$ cat config.mk
export PLATFORM = ihp-sg13g2
export DESIGN_NAME = move_command_generator
export DESIGN_NICKNAME = d
export VERILOG_FILES = /design/src/rtl/tetris_pkg.sv /design/src/rtl/button_debouncer.sv /design/src/rtl/move_command_generator.sv
export SDC_FILE = /design/constraint.sdc
export NUM_CORES = 1
export LEC_CHECK = 0
export BUFFER_PORTS_ARGS = -buffer_cell sg13g2_buf_1
export CAP_MARGIN = 25
export CORE_AREA = 20 20 198 201
export CTS_BUF_LIST = sg13g2_buf_2
export DETAILED_ROUTE_END_ITERATION = 10
export DIE_AREA = 0 0 218 221
export MAX_ROUTING_LAYER = Metal4
export RECOVER_POWER = 50
export SLEW_MARGIN = 20
export SYNTH_ARGS = -nofsm -noshare
export SYNTH_HDL_FRONTEND = slang
export SYNTH_HIERARCHICAL = 1
export SYNTH_SLANG_ARGS = --single-unit
$ cat constraint.sdc
create_clock -name clk -period 1.22 [get_ports clk]
set_input_delay 0 -clock clk [delete_from_list [all_inputs] [get_ports clk]]
set_output_delay 0 -clock clk [all_outputs]
set_load 0.03 [all_outputs]
$ cat src/rtl/tetris_pkg.sv
// Shared types for the player-move interface between the button front end
// and the game executioner.
package tetris_pkg;

    typedef enum logic [1:0] {
        CMD_NONE   = 2'd0,
        CMD_LEFT   = 2'd1,
        CMD_RIGHT  = 2'd2,
        CMD_ROTATE = 2'd3
    } command_t;

endpackage

$ cat src/rtl/button_debouncer.sv
// Two-flop synchroniser followed by a stability counter; the debounced level
// flips only after DEBOUNCE_CYCLES consecutive cycles of disagreement.
module button_debouncer #(
    parameter int DEBOUNCE_CYCLES = 20000
) (
    input  logic clk,
    input  logic reset,
    input  logic btn,
    output logic level
);

    localparam int CW = $clog2(DEBOUNCE_CYCLES + 1);

    logic          sync1;
    logic          sync2;
    logic [CW-1:0] cnt;

    always_ff @(posedge clk) begin
        if (reset) begin
            sync1 <= 1'b0;
            sync2 <= 1'b0;
            cnt   <= '0;
            level <= 1'b0;
        end else begin
            sync1 <= btn;
            sync2 <= sync1;
            if (sync2 != level) begin
                if (cnt == CW'(DEBOUNCE_CYCLES - 1)) begin
                    level <= ~level;
                    cnt   <= '0;
                end else begin
                    cnt <= cnt + CW'(1);
                end
            end else begin
                cnt <= '0;
            end
        end
    end

endmodule

$ cat src/rtl/move_command_generator.sv
// Turns left/right/rotate buttons into move/move_valid/move_clk strobes with
// delayed auto-repeat for horizontal moves and one command in flight at a time.
import tetris_pkg::*;

module move_command_generator #(
    parameter int DEBOUNCE_CYCLES    = 20000,
    parameter int DAS_DELAY_CYCLES   = 3000000,
    parameter int ARR_CYCLES         = 1000000,
    parameter int STROBE_HIGH_CYCLES = 4,
    parameter int STROBE_LOW_CYCLES  = 4
) (
    input  logic       clk,
    input  logic       reset,
    input  logic       btn_left,
    input  logic       btn_right,
    input  logic       btn_rotate,
    input  logic       enable,
    output command_t   move,
    output logic       move_valid,
    output logic       move_clk,
    output logic [7:0] issue_count
);

    localparam int TMAX = (DAS_DELAY_CYCLES > ARR_CYCLES) ? DAS_DELAY_CYCLES : ARR_CYCLES;
    localparam int TW   = $clog2(TMAX + 1);
    localparam int SMAX = (STROBE_HIGH_CYCLES > STROBE_LOW_CYCLES) ? STROBE_HIGH_CYCLES
                                                                    : STROBE_LOW_CYCLES;
    localparam int SW   = $clog2(SMAX + 1);

    typedef enum logic [1:0] {H_IDLE, H_DELAY, H_REPEAT} hstate_t;
    typedef enum logic [1:0] {I_IDLE, I_HIGH, I_LOW} istate_t;

    logic       lvl_l, lvl_r, lvl_rot;
    logic [2:0] lvl_d;

    button_debouncer #(.DEBOUNCE_CYCLES(DEBOUNCE_CYCLES)) u_deb_left (
        .clk(clk), .reset(reset), .btn(btn_left), .level(lvl_l)
    );
    button_debouncer #(.DEBOUNCE_CYCLES(DEBOUNCE_CYCLES)) u_deb_right (
        .clk(clk), .reset(reset), .btn(btn_right), .level(lvl_r)
    );
    button_debouncer #(.DEBOUNCE_CYCLES(DEBOUNCE_CYCLES)) u_deb_rotate (
        .clk(clk), .reset(reset), .btn(btn_rotate), .level(lvl_rot)
    );

    logic press_l, press_r, press_rot, rel_l, rel_r, rel_dir;

    assign press_l   = enable & lvl_l   & ~lvl_d[0];
    assign press_r   = enable & lvl_r   & ~lvl_d[1];
    assign press_rot = enable & lvl_rot & ~lvl_d[2];
    assign rel_l     = ~lvl_l & lvl_d[0];
    assign rel_r     = ~lvl_r & lvl_d[1];

    // Horizontal auto-repeat state
    hstate_t       h_state, h_next;
    logic [TW-1:0] timer, timer_next;
    logic          dir_right, dir_next;
    logic          set_horz;

    // Issue state
    istate_t       i_state, i_next;
    logic [SW-1:0] scnt, scnt_next;
    command_t      cmd_q, cmd_next, sel_cmd, move_n;
    logic          pend_rot, pend_horz;
    logic          start, take_rot, take_horz;

    assign rel_dir = dir_right ? rel_r : rel_l;

    always_ff @(posedge clk) begin
        if (reset) begin
            lvl_d     <= '0;
            h_state   <= H_IDLE;
            timer     <= '0;
            dir_right <= 1'b0;
        end else begin
            lvl_d     <= {lvl_rot, lvl_r, lvl_l};
            h_state   <= h_next;
            timer     <= timer_next;
            dir_right <= dir_next;
        end
    end

    // Left is tested before right so a same-cycle double press selects left.
    always_comb begin
        h_next     = h_state;
        timer_next = timer;
        dir_next   = dir_right;
        set_horz   = 1'b0;
        if (!enable) begin
            h_next = H_IDLE;
        end else if (press_l) begin
            dir_next   = 1'b0;
            set_horz   = 1'b1;
            timer_next = TW'(DAS_DELAY_CYCLES);
            h_next     = H_DELAY;
        end else if (press_r) begin
            dir_next   = 1'b1;
            set_horz   = 1'b1;
            timer_next = TW'(DAS_DELAY_CYCLES);
            h_next     = H_DELAY;
        end else if (h_state != H_IDLE) begin
            if (rel_dir) begin
                h_next = H_IDLE;
            end else if (timer == TW'(1)) begin
                set_horz   = 1'b1;
                timer_next = TW'(ARR_CYCLES);
                h_next     = H_REPEAT;
            end else begin
                timer_next = timer - TW'(1);
            end
        end
    end

    assign start     = (i_state == I_IDLE) && enable && (pend_rot || pend_horz);
    assign take_rot  = start & pend_rot;
    assign take_horz = start & ~pend_rot;
    assign sel_cmd   = pend_rot ? CMD_ROTATE : (dir_right ? CMD_RIGHT : CMD_LEFT);

    always_ff @(posedge clk) begin
        if (reset || !enable) begin
            pend_rot  <= 1'b0;
            pend_horz <= 1'b0;
        end else begin
            if (take_rot)       pend_rot <= 1'b0;
            else if (press_rot) pend_rot <= 1'b1;
            if (take_horz)      pend_horz <= 1'b0;
            else if (set_horz)  pend_horz <= 1'b1;
        end
    end

    always_ff @(posedge clk) begin
        if (reset) begin
            i_state <= I_IDLE;
            scnt    <= '0;
            cmd_q   <= CMD_NONE;
        end else begin
            i_state <= i_next;
            scnt    <= scnt_next;
            cmd_q   <= cmd_next;
        end
    end

    always_comb begin
        i_next    = i_state;
        scnt_next = scnt;
        cmd_next  = cmd_q;
        case (i_state)
            I_IDLE: begin
                if (start) begin
                    i_next    = I_HIGH;
                    scnt_next = '0;
                    cmd_next  = sel_cmd;
                end
            end
            I_HIGH: begin
                if (scnt == SW'(STROBE_HIGH_CYCLES - 1)) begin
                    i_next    = I_LOW;
                    scnt_next = '0;
                end else begin
                    scnt_next = scnt + SW'(1);
                end
            end
            I_LOW: begin
                if (scnt == SW'(STROBE_LOW_CYCLES - 1)) begin
                    i_next    = I_IDLE;
                    scnt_next = '0;
                    cmd_next  = CMD_NONE;
                end else begin
                    scnt_next = scnt + SW'(1);
                end
            end
            default: begin
                i_next    = I_IDLE;
                scnt_next = '0;
                cmd_next  = CMD_NONE;
            end
        endcase
    end

    // Outputs are decoded from the next state and registered, so they line up
    // with the state they describe.
    always_comb begin
        move_n = (i_next == I_HIGH) ? cmd_next : CMD_NONE;
    end

    always_ff @(posedge clk) begin
        if (reset) begin
            move        <= CMD_NONE;
            move_valid  <= 1'b0;
            move_clk    <= 1'b0;
            issue_count <= '0;
        end else begin
            move        <= move_n;
            move_valid  <= (i_next == I_HIGH);
            move_clk    <= (i_next == I_HIGH);
            issue_count <= issue_count + {7'd0, start};
        end
    end

endmodule
After elaboration in Yosys (flattened, before gate mapping)
Cells that the tools add are included.
Operators by class
  muxes and demuxes: 31
  reductions and logical operators: 27
  equal/unequal tests: 13
  bitwise logic cells: 22
  add/sub/neg operators: 6
Operators by type and width (count)
  $mux 22: 5
  $add 15x1->15 const B: 3
  $eq 15x15->1 const B: 3
  $eq 22x1->1 const B: 1
  $sub 22x1->22 const B: 1
  $mux 2: 9
  $mux 1: 12
  $not 1->1: 12
  $pmux 2 s3: 2
  $reduce_and 2->1: 6
  $and 1x1->1: 10
  $reduce_or 2->1: 5
  $reduce_or 3->1: 3
  $add 8x1->8: 1
  $mux 3: 2
  $pmux 3 s2: 1
  $reduce_bool 2->1: 3
  $eq 2x1->1 const B: 2
  $reduce_bool 4->1: 1
  $reduce_or 4->1: 1
  $add 3x1->3 const B: 1
  $eq 3x2->1 const B: 1
  $ne 1x1->1: 3
  $ne 3x3->1 const B: 1
  other kinds (8): 10
Word-level totals
  word-level logic and storage cells: 124
  output and inout port bits: 12
  register bits after elaboration: 102

Longest topological paths before layout
Gate-level depths: netlist (run 1).
  depth after elaboration: 8
  mapped depth: 7
  mapped depth without buffers: 5

By module
Netlist (run 1), hierarchy kept.
Modules (own cells, without submodules)
  button_debouncer: times used 3, area an instance 1623.9 um2, sequential area each 881.8 um2, cells an instance 85
  move_command_generator: times used 1, area an instance 4490.5 um2, sequential area each 2302.5 um2, cells an instance 264

Worst setup path before layout (run 1)
OpenSTA, ideal clock, no wires.
  path kind: register to register
  start: reg timer[2]
  end: reg pend_horz
  arrival time: 1.002 ns
  path buffers: 1
  required time: 1.081 ns
  slack: 0.079 ns
  clock period less this slack: 1.141 ns
  cell stages (with the launch flop): 7
  path through: dfrbpq_1 or4_1 buf_8 nor4_2 and2_2 a21oi_2 a221oi_1
On the way
  cells in the longest elaborated chain, start to end: 7
Ends and longest elaborated chain
  from (decl): line move_command_generator.sv:56  | logic [TW-1:0] timer, timer_next;
  from (signal assigned): line move_command_generator.sv:78  | timer <= timer_next;
  $eq 22x1->1: line move_command_generator.sv:104  | end else if (timer == TW'(1)) begin
  $mux 1: line move_command_generator.sv:104
  $mux 1: line move_command_generator.sv:102  | if (rel_dir) begin
  $mux 1: line move_command_generator.sv:101  | end else if (h_state != H_IDLE) begin
  $mux 1: line move_command_generator.sv:96  | end else if (press_r) begin
  $mux 1: line move_command_generator.sv:91  | end else if (press_l) begin
  $mux 1: line move_command_generator.sv:89  | if (!enable) begin
  to (signal assigned): line move_command_generator.sv:122  | pend_horz <= 1'b0;
  to (signal assigned): line move_command_generator.sv:126  | if (take_horz) pend_horz <= 1'b0;
  to (signal assigned): line move_command_generator.sv:127  | else if (set_horz) pend_horz <= 1'b1;
  to (decl): line move_command_generator.sv:64  | logic pend_rot, pend_horz;
No other way between the ends.
A chain may end at the register's enable or synchronous reset.

Final worst setup path (run 1)
  start: reg timer[9]
  end: reg timer[17]
On the way
  cells in the longest elaborated chain, start to end: 6
  elaborated cells on any way between the ends: 7
  those cells by class: add/sub (1); eq/ne (1); mux (5)
Ends and longest elaborated chain (line)
  $sub 22x1->22 or $eq 22x1->1 (tied branches): move_command_generator.sv:109, move_command_generator.sv:104
  $mux 22 *: move_command_generator.sv:104
  $mux 22 *: move_command_generator.sv:102
  $mux 22 *: move_command_generator.sv:101
  $mux 22 *: move_command_generator.sv:96
  $mux 22 *: move_command_generator.sv:91
Every way passes the cells marked *; elsewhere a longest branch is shown, timed or not. The select of a mux whose other input is x is not followed.

==> impl_metrics.py, run 1 <==
metrics = {
    "route": {
        "antenna_left": 0,
        "drc": 0,
        "routedWlPerCell_um": 18.8,
        "wl_um": 13700,
        "first_pass_iters": 4,
        "routed_via_density": 5.28,
        "dr_total_vias": 3846,
        "initialDrtViolationCount": 164,
    },
    "global_routing": {
        "grt.overflow.total": 0,
        "grt_max_degree": 17,
        "grt_pass1_wl_um": 22600,
        "grt_pass1_vias": 3986,
        "antenna_found_initial": 0,
        "grt_usage": 0.0543,
    },
    "worst_setup_path": {
        "slowest_stage": "or4_1",
        "crit_chain": "or4_1, buf_2, nor4_2, buf_1, a22oi_1, or3_1, a21oi_2",
        "cp_num_buf_inv": 2,
        "cp-start-kind": "flop",
        "arrival_ps": 1480,
        "reg2reg_depth": 7,
        "critPathMaxStageDelay_ps": 250,
        "cp_top_family": "simple AND/OR/NAND/NOR gates",
        "crit_type": "flop to flop",
        "end_kind": "flop",
        "required_ps": 1440,
        "crit_cells": 7,
        "crit_fanout": 3,
    },
    "synthesis": {
        "synth.distinct_cells": 36,
        "seq_area_frac_synth": 0.528,
        "synth_flop_cell": "dfrbpq_1",
        "yosysWarnings": 6,
        "netlist_instances": 519,
        "syn_area_per_cell_um2": 18.0,
        "ys_seq_elements": 101,
        "syn_area_mm2": 0.00936,
    },
    "die": {
        "initial_utilization": 0.297,
        "dieArea_mm2": 0.0482,
        "core_area_mm2": 0.0316,
        "rows": 47,
        "tap_cells": 0,
        "die_y_um": 221,
        "ios": 18,
        "fp.dieW_um": 218,
    },
    "pwr": {
        "vdd_ir_drop_max_uv": 6630,
        "p_leak_nw": 1310,
        "power_mw": 5.55,
        "p_per_area_mw_per_mm2": 504,
    },
    "finish": {
        "num_antenna_cells": 0,
        "final_nets": 726,
        "layout-drive-gt1-share": 0.134,
        "fill_cells": 2075,
        "synthToLayoutAreaGrowth_pct": 17.7,
        "fin_util": 0.349,
    },
    "sta": {
        "drv_fanout": 1,
        "tightestPinTransition_ps": 275,
        "min_period_ps": 1250,
        "setup_slack_ps": -34.1,
        "drv_slew": 0,
        "skew_ps": 14.0,
        "slew-limit-headroom": 0.890,
        "setup_viol": 11,
        "final_hold_viol_count": 0,
        "rsz0062_at_grt": "true",
        "maxClockFrequency_ghz": 0.797,
        "fin_crit_sh": 1.03,
    },
    "placed_design": {
        "gp_congestion": 0.568,
        "place_hpwl_um": 9830,
        "numPortBuffers": 17,
    },
    "clock_tree": {
        "clk_path_buf_depth": 2,
        "insertion_delay_ps": 350,
        "clock-root-buffer": "buf_2",
        "tritoncts": "built",
        "cts.sinks": 101,
        "h-tree-depth": 4,
        "cts_buffers": 17,
        "cts.clk_slew.worst_paths_ps": 90,
    },
    "hold_path": {
        "min_path_cells": 3,
        "hp-class": "primary input to flop",
    },
    "run": {
        "maxCapViolCount": 0,
    },
    "outcome": {
        "failed_checks": "fanout limit, setup timing",
        "outcome": "finished, violations left",
    },
}
-- registers in the layout, indices dropped and copies added (netlist names), 3 cells and up --
name              count
issue_count           8
lvl_d                 3
scnt                  3
timer                22
u_deb_left/cnt       15
u_deb_right/cnt      15
u_deb_rotate/cnt     15
-- metal layers --
layer | share of wire | global-route usage | vias up | wire length, um
Metal4 | 0.0096 | 0.0000928 | 0 | 132
Metal3 | 0.42 | 0.0639 | 40 | 5810
Metal2 | 0.57 | 0.0960 | 1636 | 7780
Metal1 | - | - | 2170 | -
Metal5 | 0 | - | - | 0
-- what timing repair did --
item                                    4_1_cts  5_1_grt
endpoints found under the setup margin       12       46
endpoints found under the hold margin         8        0
hold buffers                                  5        0
gates resized for setup                       5       21
cloned                                        0        0
pin swaps                                     8       22
setup buffers                                13        7
-- worst register-to-register path, stage delays in order, from the launching register on --
cell      delay, ps
dfrbpq_1        200
or4_1           250
buf_2           110
nor4_2          170
buf_1           120
a22oi_1          80
or3_1           150
a21oi_2          60
-- final cells by class --
cell class	count	area (um^2)	share of cell area
multi-input combinational	377	4060	0.369
timing repair buffer	105	958	0.0870
inverter	17	92.5	0.00840
sequential	101	4960	0.450
clock inverter	11	59.9	0.00543
clock buffer	17	154	0.0140
tie	101	733	0.0665
-- synth_stat cells (2+ instances only) --
cell      number  area [um^2]
or4_1          7          102
buf_4          2         29.0
nand3b_1       3         38.1
o21ai_1       35          318
a22oi_1        3         32.5
nor2_1        40          290
buf_8          8          189
a221oi_1       2         29.0
nor4_2         4         87.1
a21oi_1       31          281
or2_1         13          118
nor2b_1       13          118
xor2_1        40          581
nand2b_1       6         54.4
inv_1         17         92.5
buf_1          8         58.1
tiehi          4         29.0
dfrbpq_1     101         4950
and4_1         6         87.1
buf_2          2         18.1
and2_1        16          145
nor3_1        13          118
or3_2          5         72.6
nor4_1         8         87.1
nand3_1       20          181
or3_1          8          102
or2_2          2         21.8
nand2_1       20          145
a21o_1         5         63.5
nor2_2        30          327
xnor2_1       21          305
nand4_1       22          240
-- kinds of logic (layout without fill, tap and decap cells) --
family | Yosys count | in the layout | share of synthesized area
compound gates | 77 | 77 | 0.0789
xor+xnor | 61 | 61 | 0.0946
buf+inv | 37 | 150 | 0.0413
flops | 101 | 101 | 0.528
mux | 1 | 1 | 0.00194
other cells | 4 | 101 | 0.00310
simple gates | 238 | 238 | 0.252
-- final timing paths --
path / from / to / slack (ps)
worst max-delay path: timer[9]$_SDFFE_PP0P_ / timer[17]$_SDFFE_PP0P_ / -30
worst min-delay path: reset / u_deb_right/level$_SDFFE_PP0P_ / 30
worst max register to register: timer[9]$_SDFFE_PP0P_ / timer[17]$_SDFFE_PP0P_ / -30
worst min register to register: u_deb_rotate/sync1$_SDFF_PP0_ / u_deb_rotate/sync2$_SDFF_PP0_ / 270
-- through the flow --
stage	hold slack (ps)	setup TNS (ps)	worst slack, ps	cell area, um^2	cells
after floorplan	52.7	0	79.4	10100	616
after global placement	151	-62.2	-35.5	10400	676
after detailed placement	148	-184	-36.6	10400	676
after CTS	33.3	-33.4	-14.2	10800	722
after global routing	34.7	-1340	-113	11000	729
final	30.9	-128	-34.1	11000	729
-- placed cells by master (no fill, tap or decap), types with 6 or more instances in the layout --
master    count
tiehi       101
dfrbpq_1     97
buf_1        76
nor2_1       40
xor2_1       40
o21ai_1      35
buf_2        32
nor2_2       30
inv_1        28
a21oi_1      27
nand4_1      22
xnor2_1      21
nand3_1      20
nand2_1      18
and2_1       16
or2_1        13
nor3_1       13
nor2b_1      12
or3_1         8
nor4_2        7
or4_1         7
nand2b_1      6
and4_1        6
-- power breakdown --
part           internal (mW)  switching [mW]
Clock                  0.301           0.716
Combinational         0.0271          0.0733
Sequential              4.43         0.00519
No activity file was read; power rests on OpenSTA's default activity.
==> inputs of run 2 (changes only) <==
--- a/config.mk
+++ b/config.mk
@@ -8,7 +8,6 @@
 export BUFFER_PORTS_ARGS = -buffer_cell sg13g2_buf_1
 export CAP_MARGIN = 25
 export CORE_AREA = 20 20 198 201
-export CTS_BUF_LIST = sg13g2_buf_2
 export DETAILED_ROUTE_END_ITERATION = 10
 export DIE_AREA = 0 0 218 221
 export MAX_ROUTING_LAYER = Metal4
==> run 2 against run 1 <==
Net effect:
- the run still ends with fanout limit, setup timing unresolved
- critical endpoint unchanged
- critical path depth unchanged
- clock-buffer cell count is the same
- sequential power is 2% higher
- clock power rose to 2.9 times the previous value
- global-route usage is 0.064 points higher
- largest power group unchanged
- combinational power barely moved
- wire length fell by 0.71%
- register-to-register slack about the same
- setup slack worse by 4.8 ps
- hold slack improved by 57 ps
- flip-flop and latch count unchanged
- final area is 4.8% higher
==> impl_metrics.py, run 2 (synthesis results as in run 1) <==
metrics = {
    "outcome": {
        "outcome": "finished, violations left",
        "failed_checks": "fanout limit, setup timing",
    },
    "die": {
        "ios": 18,
        "tap_cells": 0,
        "dieArea_mm2": 0.0482,
        "die_y_um": 221,
        "core_area_mm2": 0.0316,
        "initial_utilization": 0.297,
        "fp.dieW_um": 218,
        "rows": 47,
    },
    "finish": {
        "layout_common_cells": "101 x tiehi, 99 x dfrbpq_1, 73 x buf_1",
        "layout-drive-gt1-share": 0.129,
        "final_nets": 723,
        "synthToLayoutAreaGrowth_pct": 23.3,
        "final_common_cell": "tiehi",
        "final_area_mm2": 0.0115,
        "largest_register": "timer",
        "num_antenna_cells": 0,
        "fin_util": 0.366,
        "largest_reg_flops": 22,
        "final_cells": 726,
    },
    "clock_tree": {
        "h-tree-depth": 4,
        "clock-root-buffer": "buf_8",
        "cts.clk_slew.worst_paths_ps": 30,
        "insertion_delay_ps": 300,
        "cts_buffers": 17,
        "cts.sinks": 101,
        "tritoncts": "built",
        "clk_path_buf_depth": 2,
    },
    "placed_design": {
        "dp.cells": 676,
        "dpl_cell_area_mm2": 0.0104,
        "numPortBuffers": 17,
        "place_hpwl_um": 9830,
        "place_worst_setup_slack_ps": -36.6,
        "gp_congestion": 0.568,
    },
    "sta": {
        "final_hold_viol_count": 0,
        "drv_slew": 0,
        "maxClockFrequency_ghz": 0.794,
        "tightestPinTransition_ps": 292,
        "holdWs_ps": 87.6,
        "skew_ps": 4.94,
        "fin_crit_sh": 1.03,
        "setup_viol": 3,
        "drv_fanout": 1,
        "setup_slack_ps": -38.9,
        "slew-limit-headroom": 0.884,
        "rsz0062_at_grt": "true",
        "min_period_ps": 1260,
    },
    "worst_setup_path": {
        "crit_type": "flop to flop",
        "critPathMaxStageDelay_ps": 250,
        "crit_fanout": 4,
        "cp_common_cell": "buf_2",
        "end_kind": "flop",
        "cp_top_family": "simple AND/OR/NAND/NOR gates",
        "crit_chain": "or4_1, buf_2, nor4_2, buf_2, a22oi_1, or3_1, a21oi_2",
        "slowest_stage": "or4_1",
        "cp_num_buf_inv": 2,
        "required_ps": 1390,
        "cp-start-kind": "flop",
        "arrival_ps": 1430,
    },
    "global_routing": {
        "grt_pass1_wl_um": 22800,
        "grt.overflow.total": 0,
        "grt_max_degree": 17,
        "grt_pass1_vias": 4002,
        "antenna_found_initial": 0,
        "grt_usage": 0.0550,
    },
    "route": {
        "wl_um": 13600,
        "drc": 0,
        "initialDrtViolationCount": 153,
        "routedWlPerCell_um": 18.8,
        "routed_via_density": 5.31,
        "top_layer": "Metal4",
        "antenna_left": 0,
        "first_pass_iters": 4,
        "wl_metal3_um": 5870,
        "dr_total_vias": 3853,
        "wl_metal2_um": 7580,
        "wl_metal4_um": 164,
    },
    "pwr": {
        "p_per_area_mw_per_mm2": 657,
        "p_leak_nw": 1300,
        "vdd_ir_drop_max_uv": 10600,
    },
    "run": {
        "maxCapViolCount": 0,
    },
    "hold_path": {
        "hp-class": "primary input to flop",
    },
}
[run 2: cell types whose count changed in the layout (fill, tap and decap cells not counted), moves of 2 or more]
cell,previous run,this run
buf_16,1,16
buf_2,32,17
buf_1,76,73
buf_4,5,3
buf_8,3,5
dfrbpq_1,97,99
dfrbpq_2,4,2
[run 2: timing repair]
action | CTS | global route
hold endpoints to repair | 8 | 0
gates resized for setup | 3 | 16
endpoints found under the setup margin | 11 | 43
setup buffers | 9 | 9
pin swaps | 8 | 15
hold buffers | 5 | 0
[run 2: where the power goes]
group	total, mW	switching (mW)	internal [mW]
registers	4.50	0.00497	4.49
logic	0.100	0.0732	0.0267
clock network	2.99	0.995	1.99
[run 2: worst register-to-register path, delay by kind of cell (launching register included)]
family / cells / stage delay [ps]
AOI/OAI and AO/OA: 2 / 140
DFF: 1 / 180
and+or+nand+nor: 3 / 560
buffers and inverters: 2 / 250
[run 2: path summary, 6_finish.rpt]
path | to | startpoint | cells after the start | slack (ps)
setup / recovery | timer[17]$_SDFFE_PP0P_ | timer[3]$_SDFFE_PP0P_ | 7 | -40
hold / removal | u_deb_rotate/cnt[4]$_SDFF_PP0_ | reset | 3 | 90
setup reg to reg | timer[17]$_SDFFE_PP0P_ | timer[3]$_SDFFE_PP0P_ | 7 | -40
hold reg to reg | u_deb_left/sync2$_SDFF_PP0_ | u_deb_left/sync1$_SDFF_PP0_ | 1 | 260
[run 2: layout make-up]
cell class	instances	area, um^2
repair buffers	102	904
inverters	17	92.5
multi-input cells	377	4060
flip-flops and latches	101	4950
clock inverters	11	59.9
clock buffers	17	749
fillers	2039	20000
tie cells	101	733
[run 2: metrics by stage]
step	setup TNS [ps]	power [mW]
floorplan	0	4.60
global placement	-62.2	4.63
detailed placement	-184	4.63
CTS	-41.8	7.66
global route	-816	7.79
finish	-63.0	7.58
[run 2: routing by layer]
| metal | vias up | GRT usage |
|---|---|---|
| Metal3 | 42 | 0.0653 |
| Metal1 | 2164 | - |
| Metal4 | 0 | 0.000649 |
| Metal5 | - | - |
| Metal2 | 1647 | 0.0958 |
